===== src/rtl/axi_pkg.sv =====
// Shared types and default widths for the AXI read-channel mux.
package axi_pkg;

    typedef enum logic [1:0] {
        IDLE = 2'd0,
        ADDR = 2'd1,
        DATA = 2'd2
    } state_t;

    localparam int DEF_REQ_WIDTH = 2;
    localparam int DEF_ADDR_W    = 32;
    localparam int DEF_DATA_W    = 32;
    localparam int DEF_LEN_W     = 4;

endpackage


===== src/rtl/axi_rd_mux.sv =====
// Routes one granted master's AR request and its R burst to a single slave,
// holding the arbiter locked until the burst ends, with a sticky error flag.
module axi_rd_mux
    import axi_pkg::*;
#(
    parameter int REQ_WIDTH = DEF_REQ_WIDTH,
    parameter int ADDR_W    = DEF_ADDR_W,
    parameter int DATA_W    = DEF_DATA_W,
    parameter int LEN_W     = DEF_LEN_W
) (
    input  logic                             clk,
    input  logic                             rst,
    output logic [REQ_WIDTH-1:0]             req,
    input  logic [REQ_WIDTH-1:0]             grant,
    output logic                             lock,
    input  logic [REQ_WIDTH-1:0]             m_arvalid,
    input  logic [REQ_WIDTH-1:0][ADDR_W-1:0] m_araddr,
    input  logic [REQ_WIDTH-1:0][LEN_W-1:0]  m_arlen,
    output logic [REQ_WIDTH-1:0]             m_arready,
    output logic [REQ_WIDTH-1:0]             m_rvalid,
    input  logic [REQ_WIDTH-1:0]             m_rready,
    output logic [DATA_W-1:0]                m_rdata,
    output logic                             m_rlast,
    output logic                             s_arvalid,
    output logic [ADDR_W-1:0]                s_araddr,
    output logic [LEN_W-1:0]                 s_arlen,
    input  logic                             s_arready,
    input  logic                             s_rvalid,
    input  logic [DATA_W-1:0]                s_rdata,
    input  logic                             s_rlast,
    output logic                             s_rready,
    output logic                             rd_err
);

    localparam int SEL_W = (REQ_WIDTH > 1) ? $clog2(REQ_WIDTH) : 1;

    state_t             state_q, state_d;
    logic [SEL_W-1:0]   sel_q, sel_d;
    logic [LEN_W-1:0]   cnt_q, cnt_d;
    logic               err_q, err_d;
    logic [SEL_W-1:0]   gidx;
    logic               r_hs;

    assign req    = m_arvalid;
    assign lock   = (state_q != IDLE) && !rst;
    assign rd_err = err_q;

    always_comb begin
        state_d   = state_q;
        sel_d     = sel_q;
        cnt_d     = cnt_q;
        err_d     = err_q;
        s_arvalid = 1'b0;
        s_araddr  = '0;
        s_arlen   = '0;
        m_arready = '0;
        m_rvalid  = '0;
        s_rready  = 1'b0;
        m_rdata   = '0;
        m_rlast   = 1'b0;
        r_hs      = 1'b0;

        // Descending scan so the lowest set grant bit wins.
        gidx = '0;
        for (int i = REQ_WIDTH - 1; i >= 0; i--) begin
            if (grant[i]) gidx = SEL_W'(i);
        end

        case (state_q)
            IDLE: begin
                if (s_rvalid) err_d = 1'b1;
                if (|grant) begin
                    sel_d   = gidx;
                    state_d = ADDR;
                end
            end
            ADDR: begin
                if (s_rvalid) err_d = 1'b1;
                s_arvalid        = m_arvalid[sel_q];
                s_araddr         = m_araddr[sel_q];
                s_arlen          = m_arlen[sel_q];
                m_arready[sel_q] = s_arready;
                if (s_arvalid && s_arready) begin
                    cnt_d   = s_arlen;
                    state_d = DATA;
                end
            end
            DATA: begin
                m_rvalid[sel_q] = s_rvalid;
                s_rready        = m_rready[sel_q];
                m_rdata         = s_rdata;
                m_rlast         = s_rlast;
                r_hs            = s_rvalid && s_rready;
                if (r_hs) begin
                    if (cnt_q != '0) cnt_d = cnt_q - 1'b1;
                    // Early last and missing last both flag; only rlast ends the burst.
                    if (s_rlast) begin
                        if (cnt_q != '0) err_d = 1'b1;
                        state_d = IDLE;
                    end else if (cnt_q == '0) begin
                        err_d = 1'b1;
                    end
                end
            end
            default: state_d = IDLE;
        endcase

        if (rst) begin
            s_arvalid = 1'b0;
            m_arready = '0;
            m_rvalid  = '0;
            s_rready  = 1'b0;
        end
    end

    always_ff @(posedge clk) begin
        if (rst) begin
            state_q <= IDLE;
            sel_q   <= '0;
            cnt_q   <= '0;
            err_q   <= 1'b0;
        end else begin
            state_q <= state_d;
            sel_q   <= sel_d;
            cnt_q   <= cnt_d;
            err_q   <= err_d;
        end
    end

endmodule


===== config.mk =====
export PLATFORM = asap7
export DESIGN_NAME = axi_rd_mux
export DESIGN_NICKNAME = d
export VERILOG_FILES = /design/src/rtl/axi_pkg.sv /design/src/rtl/axi_rd_mux.sv
export SDC_FILE = /design/constraint.sdc
export NUM_CORES = 1
export LEC_CHECK = 0
export ABC_AREA = 1
export BUFFER_PORTS_ARGS = -buffer_cell BUFx2_ASAP7_75t_R
export CAP_MARGIN = 20
export CORE_MARGIN = 1
export CORE_UTILIZATION = 41
export CORNER = WC
export CTS_CLUSTER_DIAMETER = 15
export DETAILED_ROUTE_END_ITERATION = 10
export PLACE_DENSITY = 0.89
export SLEW_MARGIN = 20
export SYNTH_ARGS = -nofsm -noshare
export SYNTH_HDL_FRONTEND = slang
export SYNTH_SLANG_ARGS = --single-unit

===== constraint.sdc =====
# times in ps, capacitances in fF
create_clock -name clk -period 795 [get_ports clk]
set_input_delay 39.75 -clock clk [delete_from_list [all_inputs] [get_ports clk]]
set_output_delay 39.75 -clock clk [all_outputs]
set_load 0.5 [all_outputs]

# [Word level (Yosys, flattened, before mapping)]
# Cells that the tools add are included.
[word_totals] regBits=8 out_inout_bits=79 input_bits=115
[op_classes] n_reduce_logical=17 n_eq_ne=10 n_mux=39 bitwise=2 n_addsub=1 magnitude_cmp=2
[ops] cell="2-to-1 mux 32 bit" n=4
[ops] cell="2-to-1 mux 4 bit" n=6
[ops] cell="2-to-1 mux 1 bit" n=17
[ops] cell="2-to-1 mux 2 bit" n=8
[ops] cell="inequality test 2 bit, second input constant" n=5
[ops] cell="case mux 4 bit (2 select lines)" n=1
[ops] cell="AND reduction 4 bit" n=2
[ops] cell="inequality test 3 bit, second input constant" n=2
[ops] cell="case mux 2 bit (3 select lines)" n=1
[ops] cell="nonzero test 2 bit" n=3
[ops] cell="AND reduction 5 bit" n=1
[ops] cell="bitwise AND 2 bit" n=2
[ops] cell="logical AND 1 bit" n=4
[ops] cell="zero test 4 bit" n=1
[ops] cell="nonzero test 4 bit" n=1
[ops] cell="OR reduction 2 bit" n=2
[ops] cell="subtractor 4 x 1 -> 4 bit, second input constant" n=1
[ops] cell="== test 2 x 1 -> 1 bit, second input constant" n=1
[ops] cell="== test 2 bit, second input constant" n=1
[ops] cell="zero test 2 bit" n=1
[ops] cell="< comparator 1 x 2 -> 1 bit, second input constant" n=1
[ops] cell="inequality test 2 x 1 -> 1 bit, second input constant" n=1
[ops] cell="case mux 1 bit (2 select lines)" n=1
[ops] cell="AND reduction 2 bit" n=1
[ops] cell="other kinds (3)" n=3

# [Depth between registers and ports, before layout]
# Gate-level depths: netlist of run 1.
[depth] ltp_word=7 ltp_mapped=8 mapped_depth_nobuf=7

# [Worst setup path before layout of run 1]
# OpenSTA, ideal clock, no wires.
[synth_timing] path_type="register -> output" startpoint="register state_q[1]" endpoint="output s_araddr[10]" arrival_time_ps=306.2 slack_ps=449.0 stages_incl_launch_ff=7 path_cell_list="DFFHQNx1 -> INVx3 -> NOR2x2 -> BUFx4f -> BUFx3 -> OA21x2 -> OA21x2"
[synth_via] elab_chain_cells=2
[synth_rtl] element="start, declared" line="axi_rd_mux.sv:37" source="state_t state_q, state_d;"
[synth_rtl] element="start signal, assigned" line="axi_rd_mux.sv:123" source="state_q <= state_d;"
[synth_rtl] element="== test 2 x 1 -> 1 bit" line="axi_rd_mux.sv:69" source="case (state_q)"
[synth_rtl] element="2-to-1 mux 32 bit" line="axi_rd_mux.sv:69"
[synth_rtl] element="end, declared" line="axi_rd_mux.sv:25" source="output logic [ADDR_W-1:0] s_araddr,"
# No other way between the ends.

# [Worst setup path in the final report of run 1]
[layout_timing] startpoint="register state_q[0]" endpoint="output s_arlen[1]"
[layout_via] elab_chain_cells=2
[layout_rtl] element="== test 2 x 1 -> 1 bit" line="axi_rd_mux.sv:69"
[layout_rtl] element="2-to-1 mux 4 bit" line="axi_rd_mux.sv:69"
[layout_rtl] element="end, declared" line="axi_rd_mux.sv:26" source="output logic [LEN_W-1:0] s_arlen,"
# No other way between the ends.

==> reports/results.tsv, run 1 <==
stage	metric	value	unit
floorplanning	die_h	9.561	um
synthesis	syn_inst	230	
route	routed_wl	832	um
timing	setup-violations-final	0	
synthesis	synth_warnings	1	
cells_and_area	area_growth	59.95	%
timing	tns	0	ps
cts	postCtsSetupRepairBufs	0	
cts	root_buffer	BUFx2	
floorplanning	core_area	54.72	um^2
critical_path	endpoint_kind	output port	
global_route	busiest_layer	M2	
floorplanning	num_io_pins	194	
critical_path	worstReg2RegEnd	cnt_q[2]$_SDFFE_PP0P_	
timing	whs	18.69	ps
global_route	grt_pass1_vias	2712	
hold_path	hold_path.class	in -> reg	
status	status	complete, no violations	
timing	hold_viol_final	0	
route	viasPerCell	6.170	
critical_path	cp_max_fo	39	
cts	cts_tree	built	
timing	worstMarginPinSlew	221.5	ps
timing	rsz0062_at_grt	no	
hold_path	min_path_cells	2	
cts	cts.sinks	8	
power_and_ir_drop	vdd_drop_max	0.0007168	V
floorplanning	fp.dieArea	91.41	um^2
hold_path	hold_start	rst	
critical_path	reg2reg_depth	6	
critical_path	reg2reg_from	state_q[0]$_SDFFE_PP0P_	
cells_and_area	drive_above_1_share	69.80	%
placement	dp_hpwl	709.4	um
timing	clock-skew-final	4.034	ps
floorplanning	die_w	9.561	um
cts	clock_latency	57	ps
route	wl_per_cell	1.817	um
synthesis	ys_seq_elements	8	
global_route	grt_pass1_wl	1244	um
critical_path	worstSetupPathType	reg -> out	
global_route	grt_usage	10.64	%
floorplanning	initial_core_util	42.85	%
global_route	m4_usage	5.053	%
cts	cts_buffers	3	
route	drc	0	
cts	clk_pin_slew	27	ps
global_route	grt_use_m2	21.14	%
timing	period_share	68.39	%
global_route	m3_usage	18.57	%
cts	hold_buffers	0	
cts	cts_max_path_buffers	2	
cts	h-tree-depth	1	
synthesis	syn_nets	345	
critical_path	arrival	504	ps
route	drtPass1Iterations	3	
flow_run	drv_cap	0	
placement	io_buffers	193	
hold_path	min_to	cnt_q[1]$_SDFFE_PP0P_	
cts	ctsResizeCount	0	
route	drt_iter0_markers	22	
global_route	grt_max_degree	42	
timing	slew-limit-headroom	30.77	%
global_route	grt.overflow.total	0	
synthesis	synth_area	23.45	um^2
cells_and_area	num_antenna_cells	0	
timing	drv_slew	0	
placement	gp_congestion	0.5832	
route	num_vias	2826	
critical_path	crit_path_start_kind	flop	
critical_path	critical_path_required	755	ps
route	final_antenna_net_count	0	
power_and_ir_drop	powerDensity	2193	nW/um^2
synthesis	synth_cell_type_count	24	
timing	fmax	1.839	GHz
timing	layout_min_cycle_time	543.7	ps
floorplanning	row_count	27	
synthesis	seq_area_frac_synth	9.950	%
critical_path	r2r_setup_slack	271	ps
power_and_ir_drop	p_leak	0.5301	uW
cells_and_area	final_net_count	520	
synthesis	avgSynthCellArea	0.1019	um^2
==> how the worst max path moves through the flow <==
stage	startpoint	to	slack (ps)
global route	state_q[0]$_SDFFE_PP0P_	s_araddr[14]	229
CTS	state_q[0]$_SDFFE_PP0P_	s_araddr[14]	255
global placement	state_q[0]$_SDFFE_PP0P_	cnt_q[2]$_SDFFE_PP0P_	284
floorplan	state_q[1]$_SDFFE_PP0P_	s_araddr[10]	449
detailed placement	state_q[0]$_SDFFE_PP0P_	cnt_q[3]$_SDFFE_PP0P_	276
finish	state_q[0]$_SDFFE_PP0P_	s_arlen[1]	251
==> Yosys cell counts, drive strengths merged <==
| master | number | area [um^2] |
|---|---|---|
| NOR2 | 16 | 1.575 |
| OR2 | 1 | 0.08748 |
| AND4 | 4 | 0.4082 |
| AO21 | 4 | 0.3499 |
| BUF | 24 | 1.983 |
| XOR2 | 1 | 0.1604 |
| OR3 | 1 | 0.08748 |
| NAND3 | 4 | 0.6415 |
| AOI21 | 15 | 1.750 |
| AND3 | 35 | 3.062 |
| NAND2 | 13 | 1.254 |
| AND2 | 4 | 0.3499 |
| OA211 | 1 | 0.1166 |
| INV | 19 | 0.9185 |
| AO22 | 1 | 0.1312 |
| OA21 | 67 | 6.838 |
| OAI21 | 12 | 1.400 |
| DFFHQN | 8 | 2.333 |
==> per-stage QoR <==
step	util (%)	setup WS, ps	area (um^2)	power, uW	instances
3_3_place_gp	68.00	283.6	37.21	74.45	454
6_report	68.53	251.3	37.50	82.22	458
5_1_grt	68.53	229.2	37.50	86.03	458
3_5_place_dp	68.00	276.3	37.21	75.18	454
2_1_floorplan	-	449.0	23.44	57.75	230
4_1_cts	68.53	255.0	37.50	82.58	458
==> routing by layer <==
layer	wire length (um)	up-vias
M4	145	125
M2	243	1304
M3	337	253
M5	106	0
M6	0	0
M7	0	-
M1	-	1144
==> cells by family after synthesis <==
| group | Yosys count | synth area share (%) |
|---|---|---|
| and+or+nand+nor | 78 | 31.84 |
| xor gates and xnor gates | 1 | 0.6841 |
| DFF | 8 | 9.950 |
| AOI/OAI and AO/OA | 100 | 45.15 |
| buffers and inverters | 43 | 12.38 |
==> worst max-delay path, stage by stage (launching register included) <==
cell	delay [ps]
DFFHQNx2	176
NOR2x2	146
INVx3	57
NOR2x1	30
BUFx2	34
==> layout make-up <==
cell class,instances,area [um^2]
Multi-Input combinational cell,179,18.21
Fill cell,323,17.22
Timing Repair Buffer,194,14.14
Sequential cell,8,2.362
Tap cell,54,1.575
Inverter,19,0.9185
Clock buffer,4,0.2916
==> registers in the layout (all words and copies together) (netlist names) <==
register	flops
cnt_q	4
state_q	2
rd_err	1
sel_q	1
==> report_power, final <==
part	total [uW]	switching, uW	internal, uW
combinational	60.2	27.0	32.7
clock	7.35	3.40	3.94
sequential	14.7	2.80	11.9
total	82.2	33.2	48.5
==> layout by cell type, fill, tap and decap left out <==
cell type,netlist,routed
NAND2x1,11,11
NOR2x1,13,13
OA211x2,1,1
AOI21x1,15,15
AND2x2,4,4
BUFx2,18,198
AND4x1,4,4
AO21x1,4,4
XOR2x2,1,1
OAI21x1,12,12
NAND3x1,4,4
AO22x1,1,1
NOR2x2,3,3
DFFHQNx1,8,6
INVx1,16,16
NAND2x2,2,2
AND3x1,35,35
OR3x1,1,1
OA21x2,67,67
DFFHQNx2,0,2
INVx3,3,3
OR2x2,1,1
Power figures use the tool's default switching activity.
==> inputs of run 2 (changes only) <==
--- a/config.mk
+++ b/config.mk
@@ -9,11 +9,11 @@
 export BUFFER_PORTS_ARGS = -buffer_cell BUFx2_ASAP7_75t_R
 export CAP_MARGIN = 20
 export CORE_MARGIN = 1
-export CORE_UTILIZATION = 41
+export CORE_UTILIZATION = 34
 export CORNER = WC
 export CTS_CLUSTER_DIAMETER = 15
 export DETAILED_ROUTE_END_ITERATION = 10
-export PLACE_DENSITY = 0.89
+export PLACE_DENSITY = 0.79
 export SLEW_MARGIN = 20
 export SYNTH_ARGS = -nofsm -noshare
 export SYNTH_HDL_FRONTEND = slang
==> constraint.sdc (replaced) <==
# times in ps, capacitances in fF
create_clock -name clk -period 490 [get_ports clk]
set_input_delay 24.5 -clock clk [delete_from_list [all_inputs] [get_ports clk]]
set_output_delay 24.5 -clock clk [all_outputs]
set_load 0.5 [all_outputs]
==> run 2 against run 1 <==
Net effect: clock power increased by 63%; power up 63%; via count increased by 2.0%; largest power group unchanged; highest routed layer unchanged.
==> reports/results.tsv, run 2 (same netlist as run 1, synthesis figures left out) <==
stage	metric	value	unit
status	status	complete, no violations	
critical_path	r2r_setup_slack	95	ps
cells_and_area	largest_reg_flops	4	
placement	place_ws	89.21	ps
hold_path	hold_path.class	in -> reg	
hold_path	hold_start	rst	
cells_and_area	num_antenna_cells	0	
critical_path	critical_path_required	466	ps
global_route	grt_pass1_vias	2884	
critical_path	startpoint	state_q[1]$_SDFFE_PP0P_	
cells_and_area	drive_above_1_share	70.17	%
critical_path	reg2reg_depth	7	
timing	worstMarginPinSlew	185.1	ps
critical_path	worstReg2RegEnd	cnt_q[3]$_SDFFE_PP0P_	
timing	fmax	2.149	GHz
placement	dp_hpwl	749.7	um
critical_path	arrival	441	ps
cts	cts_tree	built	
critical_path	crit_path_start_kind	flop	
timing	drv_slew	0	
route	num_vias	2882	
hold_path	min_to	cnt_q[1]$_SDFFE_PP0P_	
floorplanning	core_area	66.92	um^2
power_and_ir_drop	p_leak	0.5386	uW
cts	clock_latency	57	ps
timing	hold_viol_final	0	
hold_path	min_path_cells	2	
route	drtPass1Iterations	3	
placement	gp_congestion	0.5709	
cts	hold_buffers	0	
global_route	grt_pass1_wl	1357	um
floorplanning	die_w	10.30	um
power_and_ir_drop	power.total	133.8	uW
critical_path	cp_max_fo	21	
cts	h-tree-depth	1	
cts	cts_max_path_buffers	2	
timing	layout_min_cycle_time	465.4	ps
global_route	grt_max_degree	36	
floorplanning	fp.dieArea	106.2	um^2
route	drt_iter0_markers	98	
timing	tns	0	ps
route	wl_m4	90	um
cts	postCtsSetupRepairBufs	0	
timing	clock-skew-final	4.343	ps
cells_and_area	area_growth	62.37	%
power_and_ir_drop	powerDensity	3514	nW/um^2
cts	cts.sinks	8	
route	drc	0	
placement	place_area	37.78	um^2
critical_path	worstSetupPathType	reg -> out	
power_and_ir_drop	vdd_drop_max	0.0009695	V
critical_path	endpoint_kind	output port	
timing	period_share	94.97	%
route	route.m3.wl	380	um
cts	cts_buffers	3	
cts	root_buffer	BUFx2	
cells_and_area	layout_common_cells	BUFx2, OA21x2, AND3x1	
route	wl_per_cell	1.853	um
critical_path	reg2reg_from	state_q[1]$_SDFFE_PP0P_	
cells_and_area	largest_registers	cnt_q x4, state_q x2	
timing	fin_ws	24.63	ps
timing	rsz0062_at_grt	no	
route	wl_m2	293	um
cts	ctsResizeCount	0	
floorplanning	row_count	30	
global_route	grt_usage	9.553	%
cells_and_area	final_common_cell	BUFx2	
route	viasPerCell	6.145	
timing	setup-violations-final	0	
cells_and_area	final_net_count	525	
timing	slew-limit-headroom	42.15	%
cts	clk_pin_slew	27	ps
floorplanning	num_io_pins	194	
floorplanning	initial_core_util	35.03	%
cells_and_area	final_area	38.07	um^2
floorplanning	die_h	10.30	um
global_route	grt.overflow.total	0	
route	final_antenna_net_count	0	
flow_run	drv_cap	0	
placement	io_buffers	193	
cells_and_area	regMostFlops	cnt_q	
route	routed_wl	869	um
-- run 2: changes by cell type in the layout (fill, tap and decap cells not counted) --
cell and delta:
BUFx2 +3, BUFx3 +2
-- run 2: power breakdown --
group	internal (uW)	switching (uW)
Combinational	53.2	46.0
Clock	6.40	5.58
Sequential	19.3	2.82
-- run 2: final cells by class --
class	count	area [um^2]
clock buffers	4	0.2916
fillers	421	28.85
inverters	19	0.9185
multi-input cells	179	18.21
flip-flops and latches	8	2.362
well taps	60	1.750
repair buffers	199	14.54
-- run 2: metal layers --
metal	vias up	share of wire, %	track usage, %
M7	-	0	0
M6	0	0	0
M5	0	12	6.542
M4	129	10	3.630
M3	245	44	17.84
M2	1354	34	18.95
M1	1154	-	-
-- run 2: worst max path at each step --
stage / end / slack, ps / cells past startpoint
5_1_grt: s_araddr[1] / 8 / 6
4_1_cts: s_araddr[1] / 25 / 6
6_report: s_araddr[1] / 25 / 6
2_1_floorplan: cnt_q[2]$_SDFFE_PP0P_ / 159 / 6
3_3_place_gp: s_araddr[7] / 98 / 6
3_5_place_dp: s_araddr[1] / 89 / 6
-- run 2: metrics by stage --
step / hold slack, ps / std cells / util, %
floorplan: 62.05 / 230 / -
global placement: 69.20 / 465 / 56.45
detailed placement: 68.65 / 465 / 56.45
CTS: 3.653 / 469 / 56.88
global route: 3.965 / 469 / 56.88
finish: 2.621 / 469 / 56.88
-- run 2: critical path, cell delays in order, from the launching register on --
cell      delay [ps]
DFFHQNx1         105
INVx3             31
NOR2x2            66
BUFx3             77
OA21x2            44
OA21x2            33
BUFx2             26
==> inputs of run 3 (changes only) <==
--- a/config.mk
+++ b/config.mk
@@ -6,14 +6,13 @@
 export NUM_CORES = 1
 export LEC_CHECK = 0
 export ABC_AREA = 1
-export BUFFER_PORTS_ARGS = -buffer_cell BUFx2_ASAP7_75t_R
 export CAP_MARGIN = 20
 export CORE_MARGIN = 1
-export CORE_UTILIZATION = 34
+export CORE_UTILIZATION = 45
 export CORNER = WC
 export CTS_CLUSTER_DIAMETER = 15
 export DETAILED_ROUTE_END_ITERATION = 10
-export PLACE_DENSITY = 0.79
+export DONT_BUFFER_PORTS = 1
 export SLEW_MARGIN = 20
 export SYNTH_ARGS = -nofsm -noshare
 export SYNTH_HDL_FRONTEND = slang
==> run 3 against run 2 <==
Net effect: cell count fell by 42%; largest cell class unchanged; count of clock-buffer cells in the layout did not move; critical path depth fell by 1.
==> reports/results.tsv, run 3 (same netlist as run 1, synthesis figures left out) <==
stage	metric	value	unit
status	status	complete, no violations	
timing	slew-limit-headroom	45.18	%
critical_path	startpoint	state_q[1]$_SDFFE_PP0P_	
critical_path	cpPeakStageDelay	107	ps
cells_and_area	largest_registers	cnt_q x4, state_q x2	
critical_path	critPathBufInv	2	
route	viasPerCell	7.686	
floorplanning	row_count	26	
critical_path	endpoint_kind	output port	
timing	clock-skew-final	4.536	ps
cts	hold_buffers	3	
route	final_antenna_net_count	0	
timing	tns	0	ps
timing	setup-violations-final	0	
route	wl_per_cell	2.417	um
cts	h-tree-depth	1	
critical_path	arrival	433	ps
floorplanning	initial_core_util	46.50	%
hold_path	min_path_cells	2	
hold_path	min_to	sel_q$_SDFFE_PP0P_	
critical_path	crit_family	buffers and inverters	
cells_and_area	area_growth	2.175	%
route	num_vias	2083	
flow_run	drv_cap	0	
hold_path	hold_start	grant[0]	
floorplanning	fp.dieArea	84.95	um^2
cts	cts_max_path_buffers	2	
critical_path	path_cells	INVx3, NOR2x2, BUFx2, OA21x2, OA21x2	
cts	ctsResizeCount	0	
timing	drv_slew	0	
timing	fin_ws	32.17	ps
floorplanning	die_h	9.217	um
cts	clock_latency	57	ps
cells_and_area	regMostFlops	cnt_q	
critical_path	reg2reg_depth	8	
route	wl_m4	107	um
power_and_ir_drop	p_leak	0.2874	uW
global_route	grt_pass1_vias	2033	
critical_path	crit_path_start_kind	flop	
critical_path	critical_path_required	466	ps
cells_and_area	drive_above_1_share	44.29	%
route	wl_m2	219	um
placement	gp_congestion	0.5422	
placement	place_ws	77.22	ps
critical_path	r2r_setup_slack	54	ps
floorplanning	die_w	9.217	um
critical_path	cp_max_fo	30	
timing	rsz0062_at_grt	no	
power_and_ir_drop	vdd_drop_max	0.0008667	V
cells_and_area	largest_reg_flops	4	
timing	worstMarginPinSlew	175.4	ps
cts	cts_tree	built	
critical_path	critPathSlowestCell	DFFHQNx1	
route	drc	0	
cells_and_area	layout_common_cells	OA21x2, AND3x1, INVx1	
global_route	grt_pass1_wl	983	um
critical_path	cp_common_cell	OA21x2	
power_and_ir_drop	powerDensity	4462	nW/um^2
global_route	grt.overflow.total	0	
cts	cts.sinks	8	
floorplanning	core_area	50.42	um^2
placement	io_buffers	0	
placement	dp_hpwl	556.2	um
cells_and_area	utilization	47.51	%
critical_path	worstSetupPathType	reg -> out	
timing	fmax	2.184	GHz
route	drtPass1Iterations	2	
timing	hold_viol_final	0	
cts	clk_pin_slew	29	ps
global_route	grt_max_degree	36	
cells_and_area	final_common_cell	OA21x2	
cts	postCtsSetupRepairBufs	0	
cells_and_area	fill_cells	280	
floorplanning	num_io_pins	194	
cells_and_area	final_net_count	335	
route	routed_wl	655	um
global_route	grt_usage	8.989	%
cts	cts_buffers	3	
cells_and_area	num_antenna_cells	0	
hold_path	hold_path.class	in -> reg	
route	drt_iter0_markers	42	
timing	period_share	93.43	%
cts	root_buffer	BUFx2	
route	route.m3.wl	238	um
critical_path	worstReg2RegEnd	cnt_q[0]$_SDFFE_PP0P_	
timing	layout_min_cycle_time	457.8	ps
critical_path	reg2reg_from	sel_q$_SDFFE_PP0P_	
## run 3: cell count changes in the layout (fill, tap and decap cells not counted), sizes merged
cell and change:
BUF -190
## run 3: final cells by class
| type | instances | area, um^2 | area share, % |
|---|---|---|---|
| tap | 52 | 1.516 | 6.330 |
| clock buffer | 4 | 0.2916 | 1.217 |
| timing repair buffer | 9 | 0.6561 | 2.739 |
| multi-input combinational | 179 | 18.21 | 76.02 |
| inverter | 19 | 0.9185 | 3.834 |
| sequential | 8 | 2.362 | 9.860 |
## run 3: metrics by stage
step	hold WS (ps)	power, uW	area, um^2	cells
after global routing	1.238	112.1	23.95	271
after global placement	17.30	94.88	23.44	264
after floorplan	62.05	93.51	23.44	230
after CTS	2.430	107.5	23.95	271
after detailed placement	17.67	95.00	23.44	264
final	3.199	106.9	23.95	271
## run 3: worst max path at each step
stage                            endpoint  slack, ps  cells past startpoint
finish                       s_araddr[12]         32                      5
global route                 s_araddr[29]          7                      5
CTS                          s_araddr[12]         29                      5
detailed placement  cnt_q[3]$_SDFFE_PP0P_         77                      7
global placement    cnt_q[3]$_SDFFE_PP0P_         83                      7
floorplan           cnt_q[2]$_SDFFE_PP0P_        159                      6
## run 3: routing by layer
metal	share of wire (%)	vias to the layer above	global-route usage (%)
M7	0	-	0
M6	0	0	0
M4	16	108	5.849
M5	14	0	7.253
M1	-	774	-
M2	33	977	18.68
M3	36	224	13.39
## run 3: power breakdown
part	total, uW	switching, uW	internal (uW)
logic	72.5	38.2	34.0
registers	22.3	3.05	19.3
clock network	12.1	5.66	6.40
total	107	46.9	59.7
## run 3: worst reg2reg max path, stage delays in order (launching register included)
cell and delay, ps:
DFFHQNx2 137, INVx3 78, NAND2x1 39, NAND2x1 31
AOI21x1 30, NOR2x2 37, NAND3x1 21, AOI21x1 20
BUFx2 30
